===== config.mk =====
export PLATFORM = ihp-sg13g2
export DESIGN_NAME = mem_port_arbiter_flat
export DESIGN_NICKNAME = d
export VERILOG_FILES = /design/src/rtl/mem_arb_pkg.sv /design/src/rtl/mem_port_arbiter_if.sv /design/src/rtl/arb_req_reg.sv /design/src/rtl/mem_port_arbiter.sv /design/src/flat_wrapper.sv
export SDC_FILE = /design/constraint.sdc
export NUM_CORES = 1
export LEC_CHECK = 0
export BUFFER_PORTS_ARGS = -buffer_cell sg13g2_buf_1
export CAP_MARGIN = 30
export CORE_MARGIN = 20
export CORE_UTILIZATION = 45
export CTS_CLUSTER_DIAMETER = 100
export DETAILED_ROUTE_END_ITERATION = 8
export PLACE_DENSITY = 0.86
export SYNTH_ARGS = -nofsm -noshare
export SYNTH_HDL_FRONTEND = slang
export SYNTH_HIERARCHICAL = 1
export SYNTH_SLANG_ARGS = --single-unit

===== constraint.sdc =====
create_clock -name clk -period 1.3 [get_ports clk]
set_clock_uncertainty 0.2 [all_clocks]
set_input_delay 0.195 -clock clk [delete_from_list [all_inputs] [get_ports clk]]
set_output_delay 0.195 -clock clk [all_outputs]
set_load 0.03 [all_outputs]

===== src/rtl/mem_arb_pkg.sv =====
// Shared types and defaults for the instruction/data memory port arbiter.
package mem_arb_pkg;

    localparam int unsigned MAX_DATA_STREAK_DEFAULT = 4;
    localparam int unsigned ADDR_W_DEFAULT          = 32;
    localparam int unsigned DATA_W_DEFAULT          = 32;
    // Wide enough for the largest legal streak limit (15)
    localparam int unsigned STREAK_W                = 4;

    typedef enum logic [1:0] {
        IDLE   = 2'd0,
        BUSY_I = 2'd1,
        BUSY_D = 2'd2,
        RESP   = 2'd3
    } arb_state_t;

    typedef enum logic {
        OP_READ  = 1'b0,
        OP_WRITE = 1'b1
    } arb_op_t;

    typedef enum logic {
        SRC_INST = 1'b0,
        SRC_DATA = 1'b1
    } arb_src_t;

endpackage


===== src/rtl/mem_port_arbiter_if.sv =====
// Split instruction/data request bus plus the shared single-port memory bus.
interface mem_port_arbiter_if #(
    parameter int unsigned ADDR_W = 32,
    parameter int unsigned DATA_W = 32
);
    localparam int unsigned MBE_W = DATA_W / 8;

    logic              inst_read;
    logic [ADDR_W-1:0] inst_addr;
    logic              inst_resp;
    logic [DATA_W-1:0] inst_rdata;

    logic              data_read;
    logic              data_write;
    logic [MBE_W-1:0]  data_mbe;
    logic [ADDR_W-1:0] data_addr;
    logic [DATA_W-1:0] data_wdata;
    logic              data_resp;
    logic [DATA_W-1:0] data_rdata;

    logic              mem_read;
    logic              mem_write;
    logic [ADDR_W-1:0] mem_addr;
    logic [DATA_W-1:0] mem_wdata;
    logic [MBE_W-1:0]  mem_mbe;
    logic              mem_resp;
    logic [DATA_W-1:0] mem_rdata;

    // Datapath and memory model side
    modport master (
        output inst_read, inst_addr,
        input  inst_resp, inst_rdata,
        output data_read, data_write, data_mbe, data_addr, data_wdata,
        input  data_resp, data_rdata,
        input  mem_read, mem_write, mem_addr, mem_wdata, mem_mbe,
        output mem_resp, mem_rdata
    );

    // Arbiter side
    modport slave (
        input  inst_read, inst_addr,
        output inst_resp, inst_rdata,
        input  data_read, data_write, data_mbe, data_addr, data_wdata,
        output data_resp, data_rdata,
        output mem_read, mem_write, mem_addr, mem_wdata, mem_mbe,
        input  mem_resp, mem_rdata
    );

endinterface


===== src/rtl/arb_req_reg.sv =====
// Latched request (source, op, address, write data, byte enables) for the
// transaction currently owning the shared memory port.
module arb_req_reg
    import mem_arb_pkg::*;
#(
    parameter int unsigned ADDR_W = 32,
    parameter int unsigned DATA_W = 32
) (
    input  logic                  clk,
    input  logic                  reset,
    input  logic                  load,
    input  arb_src_t              next_src,
    input  arb_op_t               next_op,
    input  logic [ADDR_W-1:0]     next_addr,
    input  logic [DATA_W-1:0]     next_wdata,
    input  logic [DATA_W/8-1:0]   next_mbe,
    output arb_src_t              src,
    output arb_op_t               op,
    output logic [ADDR_W-1:0]     addr,
    output logic [DATA_W-1:0]     wdata,
    output logic [DATA_W/8-1:0]   mbe
);

    always_ff @(posedge clk or negedge reset) begin
        if (!reset) begin
            src   <= SRC_INST;
            op    <= OP_READ;
            addr  <= '0;
            wdata <= '0;
            mbe   <= '0;
        end else if (load) begin
            src   <= next_src;
            op    <= next_op;
            addr  <= next_addr;
            wdata <= next_wdata;
            mbe   <= next_mbe;
        end
    end

endmodule


===== src/rtl/mem_port_arbiter.sv =====
// Serialises instruction-fetch and data requests onto one shared memory port,
// with a bounded data streak so a waiting instruction fetch cannot starve.
module mem_port_arbiter
    import mem_arb_pkg::*;
#(
    parameter int unsigned MAX_DATA_STREAK = MAX_DATA_STREAK_DEFAULT,
    parameter int unsigned ADDR_W          = ADDR_W_DEFAULT,
    parameter int unsigned DATA_W          = DATA_W_DEFAULT
) (
    input  logic           clk,
    input  logic           reset,
    mem_port_arbiter_if.slave bus
);

    localparam int unsigned MBE_W = DATA_W / 8;

    arb_state_t          state_q, state_d;
    logic [STREAK_W-1:0] streak_q, streak_d;
    logic                mem_read_q, mem_read_d;
    logic                mem_write_q, mem_write_d;
    logic                inst_resp_q, inst_resp_d;
    logic                data_resp_q, data_resp_d;
    logic [DATA_W-1:0]   inst_rdata_q, inst_rdata_d;
    logic [DATA_W-1:0]   data_rdata_q, data_rdata_d;

    logic                load;
    arb_src_t            next_src, req_src;
    arb_op_t             next_op, req_op;
    logic [ADDR_W-1:0]   next_addr, req_addr;
    logic [DATA_W-1:0]   next_wdata, req_wdata;
    logic [MBE_W-1:0]    next_mbe, req_mbe;
    logic                data_req;
    logic                streak_full;

    assign data_req    = bus.data_read | bus.data_write;
    assign streak_full = (streak_q == STREAK_W'(MAX_DATA_STREAK));

    arb_req_reg #(
        .ADDR_W (ADDR_W),
        .DATA_W (DATA_W)
    ) u_req_reg (
        .clk        (clk),
        .reset      (reset),
        .load       (load),
        .next_src   (next_src),
        .next_op    (next_op),
        .next_addr  (next_addr),
        .next_wdata (next_wdata),
        .next_mbe   (next_mbe),
        .src        (req_src),
        .op         (req_op),
        .addr       (req_addr),
        .wdata      (req_wdata),
        .mbe        (req_mbe)
    );

    always_ff @(posedge clk or negedge reset) begin
        if (!reset) begin
            state_q      <= IDLE;
            streak_q     <= '0;
            mem_read_q   <= 1'b0;
            mem_write_q  <= 1'b0;
            inst_resp_q  <= 1'b0;
            data_resp_q  <= 1'b0;
            inst_rdata_q <= '0;
            data_rdata_q <= '0;
        end else begin
            state_q      <= state_d;
            streak_q     <= streak_d;
            mem_read_q   <= mem_read_d;
            mem_write_q  <= mem_write_d;
            inst_resp_q  <= inst_resp_d;
            data_resp_q  <= data_resp_d;
            inst_rdata_q <= inst_rdata_d;
            data_rdata_q <= data_rdata_d;
        end
    end

    // Grant, shared-port strobe and response sequencing
    always_comb begin
        state_d      = state_q;
        streak_d     = streak_q;
        mem_read_d   = mem_read_q;
        mem_write_d  = mem_write_q;
        inst_resp_d  = 1'b0;
        data_resp_d  = 1'b0;
        inst_rdata_d = inst_rdata_q;
        data_rdata_d = data_rdata_q;
        load         = 1'b0;
        next_src     = SRC_INST;
        next_op      = OP_READ;
        next_addr    = bus.inst_addr;
        next_wdata   = '0;
        next_mbe     = '0;

        case (state_q)
            IDLE: begin
                if (data_req && !(bus.inst_read && streak_full)) begin
                    load        = 1'b1;
                    next_src    = SRC_DATA;
                    next_op     = bus.data_write ? OP_WRITE : OP_READ;
                    next_addr   = bus.data_addr;
                    next_wdata  = bus.data_wdata;
                    next_mbe    = bus.data_mbe;
                    mem_read_d  = !bus.data_write;
                    mem_write_d = bus.data_write;
                    // streak_full is false here whenever inst_read is set
                    if (bus.inst_read) begin
                        streak_d = streak_q + STREAK_W'(1);
                    end
                    state_d     = BUSY_D;
                end else if (bus.inst_read) begin
                    load        = 1'b1;
                    mem_read_d  = 1'b1;
                    mem_write_d = 1'b0;
                    streak_d    = '0;
                    state_d     = BUSY_I;
                end
            end
            BUSY_I, BUSY_D: begin
                if (bus.mem_resp) begin
                    mem_read_d  = 1'b0;
                    mem_write_d = 1'b0;
                    state_d     = RESP;
                    if (req_src == SRC_INST) begin
                        inst_resp_d  = 1'b1;
                        inst_rdata_d = bus.mem_rdata;
                    end else begin
                        data_resp_d = 1'b1;
                        if (req_op == OP_READ) begin
                            data_rdata_d = bus.mem_rdata;
                        end
                    end
                end
            end
            RESP: begin
                state_d = IDLE;
            end
            default: begin
                state_d = IDLE;
            end
        endcase
    end

    assign bus.inst_resp  = inst_resp_q;
    assign bus.inst_rdata = inst_rdata_q;
    assign bus.data_resp  = data_resp_q;
    assign bus.data_rdata = data_rdata_q;
    assign bus.mem_read   = mem_read_q;
    assign bus.mem_write  = mem_write_q;
    assign bus.mem_addr   = req_addr;
    assign bus.mem_wdata  = req_wdata;
    assign bus.mem_mbe    = req_mbe;

endmodule


===== src/flat_wrapper.sv =====
// flat-port wrapper written by rule: the top's interface ports become plain ports
module mem_port_arbiter_flat import mem_arb_pkg::*;
#(
    parameter int unsigned MAX_DATA_STREAK = MAX_DATA_STREAK_DEFAULT,
    parameter int unsigned ADDR_W          = ADDR_W_DEFAULT,
    parameter int unsigned DATA_W          = DATA_W_DEFAULT
)
  (clk, reset, bus_inst_read, bus_inst_addr, bus_inst_resp, bus_inst_rdata, bus_data_read, bus_data_write, bus_data_mbe, bus_data_addr, bus_data_wdata, bus_data_resp, bus_data_rdata, bus_mem_read, bus_mem_write, bus_mem_addr, bus_mem_wdata, bus_mem_mbe, bus_mem_resp, bus_mem_rdata);
  mem_port_arbiter_if #(.ADDR_W(ADDR_W), .DATA_W(DATA_W)) bus_i ();
  input  logic clk;
  input  logic reset;
  input wire logic [$bits(bus_i.inst_read)-1:0] bus_inst_read;
  input wire logic [$bits(bus_i.inst_addr)-1:0] bus_inst_addr;
  output wire logic [$bits(bus_i.inst_resp)-1:0] bus_inst_resp;
  output wire logic [$bits(bus_i.inst_rdata)-1:0] bus_inst_rdata;
  input wire logic [$bits(bus_i.data_read)-1:0] bus_data_read;
  input wire logic [$bits(bus_i.data_write)-1:0] bus_data_write;
  input wire logic [$bits(bus_i.data_mbe)-1:0] bus_data_mbe;
  input wire logic [$bits(bus_i.data_addr)-1:0] bus_data_addr;
  input wire logic [$bits(bus_i.data_wdata)-1:0] bus_data_wdata;
  output wire logic [$bits(bus_i.data_resp)-1:0] bus_data_resp;
  output wire logic [$bits(bus_i.data_rdata)-1:0] bus_data_rdata;
  output wire logic [$bits(bus_i.mem_read)-1:0] bus_mem_read;
  output wire logic [$bits(bus_i.mem_write)-1:0] bus_mem_write;
  output wire logic [$bits(bus_i.mem_addr)-1:0] bus_mem_addr;
  output wire logic [$bits(bus_i.mem_wdata)-1:0] bus_mem_wdata;
  output wire logic [$bits(bus_i.mem_mbe)-1:0] bus_mem_mbe;
  input wire logic [$bits(bus_i.mem_resp)-1:0] bus_mem_resp;
  input wire logic [$bits(bus_i.mem_rdata)-1:0] bus_mem_rdata;
  assign bus_i.inst_read = bus_inst_read;
  assign bus_i.inst_addr = bus_inst_addr;
  assign bus_inst_resp = bus_i.inst_resp;
  assign bus_inst_rdata = bus_i.inst_rdata;
  assign bus_i.data_read = bus_data_read;
  assign bus_i.data_write = bus_data_write;
  assign bus_i.data_mbe = bus_data_mbe;
  assign bus_i.data_addr = bus_data_addr;
  assign bus_i.data_wdata = bus_data_wdata;
  assign bus_data_resp = bus_i.data_resp;
  assign bus_data_rdata = bus_i.data_rdata;
  assign bus_mem_read = bus_i.mem_read;
  assign bus_mem_write = bus_i.mem_write;
  assign bus_mem_addr = bus_i.mem_addr;
  assign bus_mem_wdata = bus_i.mem_wdata;
  assign bus_mem_mbe = bus_i.mem_mbe;
  assign bus_i.mem_resp = bus_mem_resp;
  assign bus_i.mem_rdata = bus_mem_rdata;
  mem_port_arbiter #(.MAX_DATA_STREAK(MAX_DATA_STREAK), .ADDR_W(ADDR_W), .DATA_W(DATA_W)) u_core (.clk(clk), .reset(reset), .bus(bus_i));
endmodule

==> results of run 1 <==
[synth_stat cells (all sizes together)]
master,count
a21o,5
a21oi,2
a221oi,1
a22oi,2
and2,36
and3,2
buf,24
dfrbpq,144
inv,4
mux2,166
nand2,4
nand2b,3
nand3,1
nand3b,1
nand4,3
nor2,7
nor2b,4
nor3,1
nor4,1
o21ai,7
or2,2
or3,1
[power by group]
group          switching [uW]  internal, uW  total [uW]
clock network            1690          3680        5370
registers                 868          9020        9890
logic                    4300          3710        8010
total                    6860         16400       23300
[repair_timing]
action / CTS / global route
hold buffers: 134 / 0
gates resized for setup: 3 / 25
pin swaps: 2 / 13
endpoints found under the hold margin: 137 / 0
endpoints found under the setup margin: 24 / 99
setup buffers: 1 / 4
[layer usage]
layer | up-vias | part of all wire, % | routed length, um
Metal1 | 2685 | - | -
Metal2 | 2841 | 50 | 18500
Metal3 | 305 | 43 | 15900
Metal4 | 0 | 7.9 | 2970
Metal5 | - | 0 | 0
[registers in the layout, summed over array words and instances, names as in the netlist]
signal / flops
u_core/bus.mem_write: 1
u_core/u_req_reg/op: 1
u_core/bus.mem_read: 1
u_core/streak_q: 4
u_core/bus.inst_rdata: 32
u_core/state_q: 2
u_core/u_req_reg/addr: 32
u_core/u_req_reg/wdata: 32
u_core/u_req_reg/mbe: 4
u_core/u_req_reg/src: 1
u_core/bus.data_rdata: 32
u_core/bus.inst_resp: 1
u_core/bus.data_resp: 1
[logic make-up after synthesis]
kind of cell / Yosys count / share of synthesized area [%]
mux: 166 / 25.9
flops: 144 / 60.6
simple gates: 66 / 5.29
buf+inv: 28 / 6.64
compound gates: 17 / 1.56
[stage by stage]
stage,utilization (%),power (uW)
floorplan,-,14800
global placement,56.7,16700
detailed placement,56.7,16900
CTS,72.0,22500
global route,73.4,24000
finish,73.4,23300
[worst max path at each step]
stage	from	end	slack, ns	cells past startpoint
after CTS	u_core/state_q[0]	u_core/u_req_reg/addr[30]	0.001	6
after floorplan	u_core/streak_q[0]	u_core/u_req_reg/wdata[12]	0.008	8
after detailed placement	reset	u_core/u_req_reg/addr[29]	-0.1	4
after global placement	bus_data_read	u_core/u_req_reg/addr[31]	-0.02	7
final	u_core/streak_q[0]	u_core/u_req_reg/addr[21]	-0.05	7
after global routing	u_core/streak_q[0]	u_core/u_req_reg/addr[21]	-0.13	7
[tightest hold or removal path, cell delays in order]
cell and delay, ns:
buf_1 0.06, or2_1 0.13, buf_1 0.09, nand4_1 0.05, o21ai_1 0.05
[final cells by class]
class | instances | area (sq um)
fill | 885 | 6610
clock inverter | 16 | 87.1
inverter | 4 | 23.6
multi-input combinational | 249 | 3810
timing repair buffer | 504 | 5750
clock buffer | 49 | 1500
sequential | 144 | 7060
==> reports/metrics.yaml, run 1 <==
mostFrequentLayoutCells: "308 x buf_1, 166 x mux2_1, 141 x dfrbpq_1, 134 x dlygate4sd3_1, 50 x buf_8"
finished_layout_cells: 966
grt_first_pass_wirelength_um: 50400
detailroute.via_count: 5831
detail_route.wirelength_um: 37400
dieArea_sq_mm: 0.0403
tritoncts_num_sinks: 144
hold_class: "in2reg"
tritoncts.num_buffers: 49
status: "complete, but fails checks"
min_delay_worst_endpoint: "u_core/streak_q[1]"
largest_cells_by_area_after_synthesis: "dfrbpq_1 61%, mux2_1 26%, buf_16 4.3%"
final-setup-viol-count: 39
synth.net_count: 559
postSynthAreaPerCell_sq_um: 27.6
post-place-ws_ns: -0.0993
core_region_area_sq_mm: 0.0248
synth_top_cell_area_share_pct: 60.6
htree_levels: 5
area_growth_pct: 56.7
critical_path.max_fanout: 8
required_ns: 1.34
timing_max_transition_violations_final: 0
cts-root-to-sink-buffers: 3
p_per_area_mw_per_mm2: 1280
antenna_found_initial: 0
grt_use_metal3_pct: 17.5
placed_cell_area_sq_mm: 0.0141
grt_pass1_vias: 5981
r2r_start: "u_core/streak_q[0]"
synth_area_leader_cell: "dfrbpq_1"
holdWs_ns: 0.0449
postRouteAntennaNets: 0
critPathKind: "reg2reg"
placed_wire_length_estimate_um: 21400
fp-row-count: 41
setup.worst_path.end_class: "flop"
global_route.usage.metal2_pct: 28.5
synthDistinctLibCells: 28
hold_violations: 0
final_critical_path_setup_slack_ns: -0.0547
ctsRootBufferMaster: "buf_8"
detail_route.iter0.violations: 401
grt_overflow: 0
slew_headroom_pct: 88.0
worst_slew_pin_slew_ns: 0.301
cellLeakagePower_uw: 0.634
mostFrequentLayoutCell: "buf_1"
wl_per_cell_um: 38.7
finalWeightedCongestion: 0.640
fin_nets: 1090
worstSkewPairLatency_ns: 0.36
clk_pin_slew_worst_paths_ns: 0.03
fin_crit_ns: 1.35
drive_above_1_share_pct: 12.4
synth.yosys.seq_area_share_pct: 60.6
grt_max_degree: 17
critical-path-top-cell-by-count: "mux2_1"
failed_checks: "max-fanout violations, negative setup slack"
first_drt_pass_iteration_count: 4
worst_path_dominant_cell_family: "simple AND/OR/NAND/NOR gates"
drc_errors: 0
metal4_usage_pct: 1.73
cap_violations: 0
design.portCount: 274
r2r_slack_ns: -0.05
start_util_pct: 46.8
rsz0062_at_grt: "yes"
ir_drop_v: 0.0116
hp-start: "bus_data_write"
well_tap_count: 0
max_stage_delay_ns: 0.18
tritoncts: "built"
finalSetupTns_ns: -0.618
dpl.cell_count: 762
antenna_cells: 0
die-width_um: 201
slowest_stage_cell_crit_path: "dfrbpq_2"
vias_per_cell: 6.04
layout.cell_area.non_filler_sq_mm: 0.0182
die_extent_in_y_um: 201
layout_worst_path_cycle_share_pct: 104
syn-instance-count: 421
busiest_layer: "Metal2"
synthesis.area_sq_mm: 0.0116
numPortBuffers: 273
timing.critical_path.arrival_ns: 1.40
achievable-frequency_ghz: 0.738
gr-usage-all-layers_pct: 11.6
reg2regPathDepth: 7
synth_warnings: 5
buffers_plus_inverters_on_the_worst_setup_path: 2
worstSetupStartpointType: "flop"
number_of_synthesized_register_bits: 144
whs_path_depth: 5
worst_r2r_endpoint: "u_core/u_req_reg/addr[21]"
timing.critical_path.cells: "nor2_2 > nand4_1 > and3_1 > buf_8 > buf_16 > mux2_1 > mux2_1"
drv_fanout: 1
Power figures use the tool's default switching activity.
==> run 2, diff against run 1 <==
GPL_TIMING_DRIVEN = 1   (was not set)
SKIP_LAST_GASP = 1   (was not set)
==> run 2 against run 1 <==
  * The flow still finishes with violations (max-fanout violations, negative setup slack)
  * Hold slack about the same
  * Count of clock-buffer cells in the layout unchanged
  * Critical path depth unchanged
  * Design area down 1.5%
  * Sequential cell count unchanged
  * Utilization down 1.1 points
  * Critical path type unchanged
  * Combinational power down 4.5%
  * Critical endpoint is now u_core/u_req_reg/addr[29]
==> reports/metrics.yaml, run 2 (synthesis results as in run 1) <==
detailroute.via_count: 5716  # was 5831
ctsRootBufferMaster: "buf_8"  # unchanged
p_per_area_mw_per_mm2: 1270  # was 1280 mW/mm^2
finalSetupTns_ns: -0.580  # was -0.618 ns
drive_above_1_share_pct: 12.1  # was 12.4%
final-setup-viol-count: 29  # was 39
setup.worst_path.end_class: "flop"  # unchanged
cellLeakagePower_uw: 0.643  # was 0.634 uW
cap_violations: 0  # unchanged
wl_per_cell_um: 36.8  # was 38.7 um
grt_first_pass_wirelength_um: 50400  # unchanged
fin_crit_ns: 1.36  # was 1.35 ns
critical_path.max_fanout: 8  # unchanged
achievable-frequency_ghz: 0.736  # was 0.738 GHz
fin_nets: 1090  # unchanged
timing.critical_path.arrival_ns: 1.41  # was 1.40 ns
design.portCount: 274  # unchanged
mostFrequentLayoutCells: "311 x buf_1, 166 x mux2_1, 141 x dfrbpq_1, 134 x dlygate4sd3_1, 54 x buf_8"  # was 308 x buf_1, 166 x mux2_1, 141 x dfrbpq_1, 134 x dlygate4sd3_1, 50 x buf_8
worstSetupStartpointType: "flop"  # unchanged
core_region_area_sq_mm: 0.0248  # unchanged
rsz0062_at_grt: "yes"  # unchanged
design_power_total_uw: 22900  # was 23300 uW
required_ns: 1.35  # was 1.34 ns
antenna_found_initial: 0  # unchanged
first_drt_pass_iteration_count: 4  # unchanged
critPathKind: "reg2reg"  # unchanged
placed_cell_area_sq_mm: 0.0141  # unchanged
tritoncts_num_sinks: 144  # unchanged
well_tap_count: 0  # unchanged
drc_errors: 0  # unchanged
slew_headroom_pct: 88.1  # was 88.0%
cts-root-to-sink-buffers: 3  # unchanged
grt_pass1_vias: 5948  # was 5981
gr-usage-all-layers_pct: 11.6  # about the same
final_critical_path_setup_slack_ns: -0.0580  # was -0.0547 ns
tritoncts.num_buffers: 49  # unchanged
clk_pin_slew_worst_paths_ns: 0.03  # about the same
start_util_pct: 46.8  # unchanged
tritoncts: "built"  # unchanged
detail_route.iter0.violations: 336  # was 401
timing_max_transition_violations_final: 0  # unchanged
drv_fanout: 1  # unchanged
mostFrequentLayoutCell: "buf_1"  # unchanged
hold_class: "in2reg"  # unchanged
failed_checks: "max-fanout violations, negative setup slack"  # unchanged
worst_slew_pin_slew_ns: 0.297  # was 0.301 ns
ir_drop_v: 0.0117  # was 0.0116 V
area_growth_pct: 54.4  # was 56.7%
detail_route.wirelength_um: 35600  # was 37400 um
die-width_um: 201  # unchanged
layout_fillers: 891  # was 885
finalWeightedCongestion: 0.640  # unchanged
antenna_cells: 0  # unchanged
finalCoreUtilization_pct: 72.3  # was 73.4%
postRouteAntennaNets: 0  # unchanged
htree_levels: 5  # unchanged
dieArea_sq_mm: 0.0403  # unchanged
numPortBuffers: 273  # unchanged
layout.cell_area.non_filler_sq_mm: 0.0180  # was 0.0182 sq mm
fp-row-count: 41  # unchanged
layout_worst_path_cycle_share_pct: 104  # about the same
status: "complete, but fails checks"  # unchanged
worstSkewPairLatency_ns: 0.36  # about the same
vias_per_cell: 5.92  # was 6.04
grt_max_degree: 17  # unchanged
grt_overflow: 0  # unchanged
hold_violations: 0  # unchanged
placed_wire_length_estimate_um: 21400  # unchanged
die_extent_in_y_um: 201  # unchanged
==> run 2: through the flow <==
step | setup WS [ns] | std cells | hold slack (ns)
2_1_floorplan | 0.00787 | 421 | 0.0829
3_3_place_gp | -0.0236 | 761 | 0.102
3_5_place_dp | -0.0993 | 762 | 0.105
4_1_cts | -0.00759 | 962 | 0.00221
5_1_grt | -0.101 | 966 | 0.0487
6_report | -0.0580 | 966 | 0.0450
==> run 2: worst paths after layout <==
kind | from | to | slack, ns | cells after the start
worst min register to register | u_core/bus.mem_write | u_core/bus.mem_write | 0.11 | 1
worst min-delay path | bus_data_write | u_core/streak_q[1] | 0.05 | 5
max in group asynchronous | reset | u_core/u_req_reg/wdata[3] | 0.31 | 4
worst max-delay path | u_core/streak_q[0] | u_core/u_req_reg/addr[29] | -0.06 | 7
worst max register to register | u_core/streak_q[0] | u_core/u_req_reg/addr[29] | -0.06 | 7
min in group asynchronous | reset | u_core/u_req_reg/addr[26] | 0.15 | 2
==> run 2: worst max-delay path, stage by stage (launching register included) <==
cell,delay [ns]
dfrbpq_2,0.18
nor2_2,0.07
nand4_1,0.12
and3_1,0.14
buf_8,0.11
buf_1,0.12
mux2_1,0.17
mux2_1,0.13
==> run 2: repair_timing <==
item                                    4_1_cts  5_1_grt
pin swaps                                     1        6
endpoints found under the hold margin       137        0
hold buffers                                134        0
setup buffers                                 1        5
gates resized for setup                       2       10
endpoints found under the setup margin       24       86
==> run 2: layout make-up <==
class                   instances  area, sq um  area share (%)
flip-flops and latches        144         7060            39.3
clock inverters                16         87.1           0.485
multi-input cells             249         3810            21.2
inverters                       4         23.6           0.131
repair buffers                504         5480            30.5
clock buffers                  49         1500            8.37
==> run 2: routing by layer <==
metal | share of wire, % | wire, um | global-route usage [%]
Metal4 | 6.1 | 2160 | 1.60
Metal5 | 0.24 | 87 | 0.0264
Metal2 | 50 | 17800 | 28.4
Metal3 | 44 | 15500 | 17.6
==> run 2: report_power, final <==
group,total [uW],switching [uW],internal [uW]
sequential,9850,833,9020
combinational,7650,4160,3490
clock,5360,1680,3680
total,22900,6680,16200
==> run 3, diff against run 2 <==
CELL_PAD_IN_SITES_DETAIL_PLACEMENT = 1   (was not set)
CELL_PAD_IN_SITES_GLOBAL_PLACEMENT = 2   (was not set)
CORE_UTILIZATION = 31   (was 45)
CTS_CLUSTER_DIAMETER = not set   (was 100)
PLACE_DENSITY = 0.85   (was 0.86)
==> run 3 against run 2 <==
  * The run still ends with max-fanout violations, negative setup slack unresolved
  * Sequential power down 0.6%
  * Non-clock buffer count rose by 9
  * Combinational power grew 4.8%
  * Register-to-register slack improved by 0.03 ns
  * Utilization decreased by 22 points
  * Wire length increased by 0.99%
  * Worst setup slack improved by 0.028 ns
  * Global-route usage decreased by 2.9 points
  * Cell count increased by 0.93%
  * Total power is 1.3% higher
  * Sequential share of layout area is 0.98 points lower
  * Critical endpoint is now u_core/u_req_reg/wdata[3]
  * Largest power group unchanged
==> reports/metrics.yaml, run 3 (synthesis results as in run 1) <==
status: "complete, but fails checks"  # unchanged
failed_checks: "max-fanout violations, negative setup slack"  # unchanged
vias_per_cell: 5.59  # was 5.92
tritoncts.num_buffers: 49  # unchanged
mostFrequentLayoutCells: "318 x buf_1, 166 x mux2_1, 140 x dfrbpq_1, 136 x dlygate4sd3_1, 51 x buf_8"  # was 311 x buf_1, 166 x mux2_1, 141 x dfrbpq_1, 134 x dlygate4sd3_1, 54 x buf_8
layout_worst_path_cycle_share_pct: 102  # was 104%
finalWeightedCongestion: 0.603  # was 0.640
dpl.cell_count: 765  # was 762
gr-usage-all-layers_pct: 8.66  # was 11.6%
well_tap_count: 0  # unchanged
grt_overflow: 0  # unchanged
hold_class: "in2reg"  # unchanged
cts-root-to-sink-buffers: 3  # unchanged
finalSetupTns_ns: -0.417  # was -0.580 ns
timing_max_transition_violations_final: 0  # unchanged
htree_levels: 5  # unchanged
layout_fillers: 2248  # was 891
drc_errors: 0  # unchanged
power.share.combinational_pct: 34.7  # was 33.5%
detailroute.wirelength.metal3_um: 15600  # was 15500 um
first_drt_pass_iteration_count: 4  # unchanged
cap_violations: 0  # unchanged
worstSetupStartpointType: "flop"  # unchanged
wl_per_cell_um: 36.9  # was 36.8 um
fin_crit_ns: 1.33  # was 1.36 ns
achievable-frequency_ghz: 0.752  # was 0.736 GHz
die-width_um: 234  # was 201 um
cellLeakagePower_uw: 1.23  # was 0.643 uW
final_critical_path_setup_slack_ns: -0.0298  # was -0.0580 ns
dr.max_layer_used: "Metal4"  # was Metal5
detail_route.wirelength.metal2_um: 19700  # was 17800 um
max_stage_delay_ns: 0.18  # about the same
critical_path.max_fanout: 8  # unchanged
finished_layout_cells: 975  # was 966
slowest_stage_cell_crit_path: "dfrbpq_2"  # unchanged
detail_route.iter0.violations: 289  # was 336
start_util_pct: 31.8  # was 46.8%
drive_above_1_share_pct: 12.0  # was 12.1%
numPortBuffers: 273  # unchanged
ctsRootBufferMaster: "buf_8"  # unchanged
tritoncts: "built"  # unchanged
die_extent_in_y_um: 234  # was 201 um
worstSkewPairLatency_ns: 0.36  # about the same
layout.cell_area.non_filler_sq_mm: 0.0184  # was 0.0180 sq mm
timing.critical_path.arrival_ns: 1.38  # was 1.41 ns
design.portCount: 274  # unchanged
critPathKind: "reg2reg"  # unchanged
placed_cell_area_sq_mm: 0.0142  # was 0.0141 sq mm
mostFrequentLayoutCell: "buf_1"  # unchanged
p_clk_share_pct: 23.0  # was 23.5%
holdWs_ns: 0.0794  # was 0.0450 ns
area_growth_pct: 58.3  # was 54.4%
final-setup-viol-count: 43  # was 29
detail_route.wirelength_um: 35900  # was 35600 um
setup.worst_path.end_class: "flop"  # unchanged
grt_max_degree: 17  # unchanged
ir_drop_v: 0.0179  # was 0.0117 V
hold_violations: 0  # unchanged
p_int_uw: 16500  # was 16200 uW
drv_fanout: 1  # unchanged
design_power_total_uw: 23100  # was 22900 uW
placed_wire_length_estimate_um: 22900  # was 21400 um
tritoncts_num_sinks: 144  # unchanged
grt_first_pass_wirelength_um: 51900  # was 50400 um
antenna_cells: 0  # unchanged
critical-path-top-cell-by-count: "buf_16"  # was mux2_1
postRouteAntennaNets: 0  # unchanged
clk_pin_slew_worst_paths_ns: 0.03  # about the same
p_per_area_mw_per_mm2: 1260  # was 1270 mW/mm^2
detailroute.via_count: 5451  # was 5716
rsz0062_at_grt: "yes"  # unchanged
grt_pass1_vias: 6049  # was 5948
seq_power_share_pct: 42.3  # was 43.1%
antenna_found_initial: 0  # unchanged
power_switching_share_pct: 28.6  # was 29.2%
core_region_area_sq_mm: 0.0366  # was 0.0248 sq mm
fin_nets: 1099  # was 1090
metal4_wire_length_um: 714  # was 2160 um
fp-row-count: 50  # was 41
timing.critical_path.cells: "nor2_2 > nand4_1 > buf_2 > and3_1 > buf_8 > buf_16 > buf_16 > and2_1 > mux2_1"  # was nor2_2 > nand4_1 > and3_1 > buf_8 > buf_1 > mux2_1 > mux2_1
dieArea_sq_mm: 0.0546  # was 0.0403 sq mm
slew_headroom_pct: 91.0  # was 88.1%
switching_power_uw: 6610  # was 6680 uW
worst_slew_pin_slew_ns: 0.224  # was 0.297 ns
required_ns: 1.35  # about the same
## run 3: critical path, delay by kind of cell, from the launching register on
| kind | cells | cell delay (ns) |
|---|---|---|
| buffers and inverters | 4 | 0.38 |
| and+or+nand+nor | 4 | 0.33 |
| DFF | 1 | 0.18 |
| muxes | 1 | 0.12 |
## run 3: timing repair
| action | in CTS | in global routing |
|---|---|---|
| pin swaps | 23 | 11 |
| hold buffers | 136 | 0 |
| endpoints found under the setup margin | 82 | 125 |
| gates resized for setup | 12 | 14 |
| setup buffers | 4 | 8 |
| endpoints found under the hold margin | 141 | 0 |
## run 3: worst paths after layout
kind,slack [ns],start,end,depth (start not counted)
min reg2reg,0.11,u_core/bus.mem_write,u_core/bus.mem_write,1
max in group asynchronous,0.20,reset,u_core/bus.inst_rdata[15],5
max reg2reg,-0.03,u_core/streak_q[3],u_core/u_req_reg/wdata[3],9
min,0.08,bus_data_read,u_core/streak_q[2],5
min in group asynchronous,0.34,reset,u_core/u_req_reg/wdata[7],3
max,-0.03,u_core/streak_q[3],u_core/u_req_reg/wdata[3],9
## run 3: power groups by stage
stage	Clock, uW	Combinational, uW	Sequential (uW)
after floorplan	0	3270	11500
after global placement	0	7230	9740
after detailed placement	0	7320	9780
after CTS	5350	7790	9770
after global routing	5620	8490	9970
final	5330	8020	9790
## run 3: metrics by stage
step           worst slack (ns)  util, %
2_1_floorplan           0.00787        -
3_3_place_gp             -0.142     38.8
3_5_place_dp             -0.135     38.8
4_1_cts                 -0.0466     49.8
5_1_grt                 -0.0988     50.4
6_report                -0.0298     50.4
## run 3: layout make-up
| cell class | count | area, sq um | share of cell area [%] |
|---|---|---|---|
| flip-flops and latches | 144 | 7060 | 38.3 |
| clock inverters | 16 | 87.1 | 0.473 |
| clock buffers | 49 | 1500 | 8.16 |
| repair buffers | 513 | 5940 | 32.2 |
| multi-input cells | 249 | 3810 | 20.7 |
| inverters | 4 | 23.6 | 0.128 |
## run 3: metal layers
| metal | GRT usage (%) | vias up |
|---|---|---|
| Metal1 | - | 2694 |
| Metal4 | 0.144 | 0 |
| Metal5 | 0 | - |
| Metal3 | 13.3 | 74 |
| Metal2 | 22.2 | 2683 |
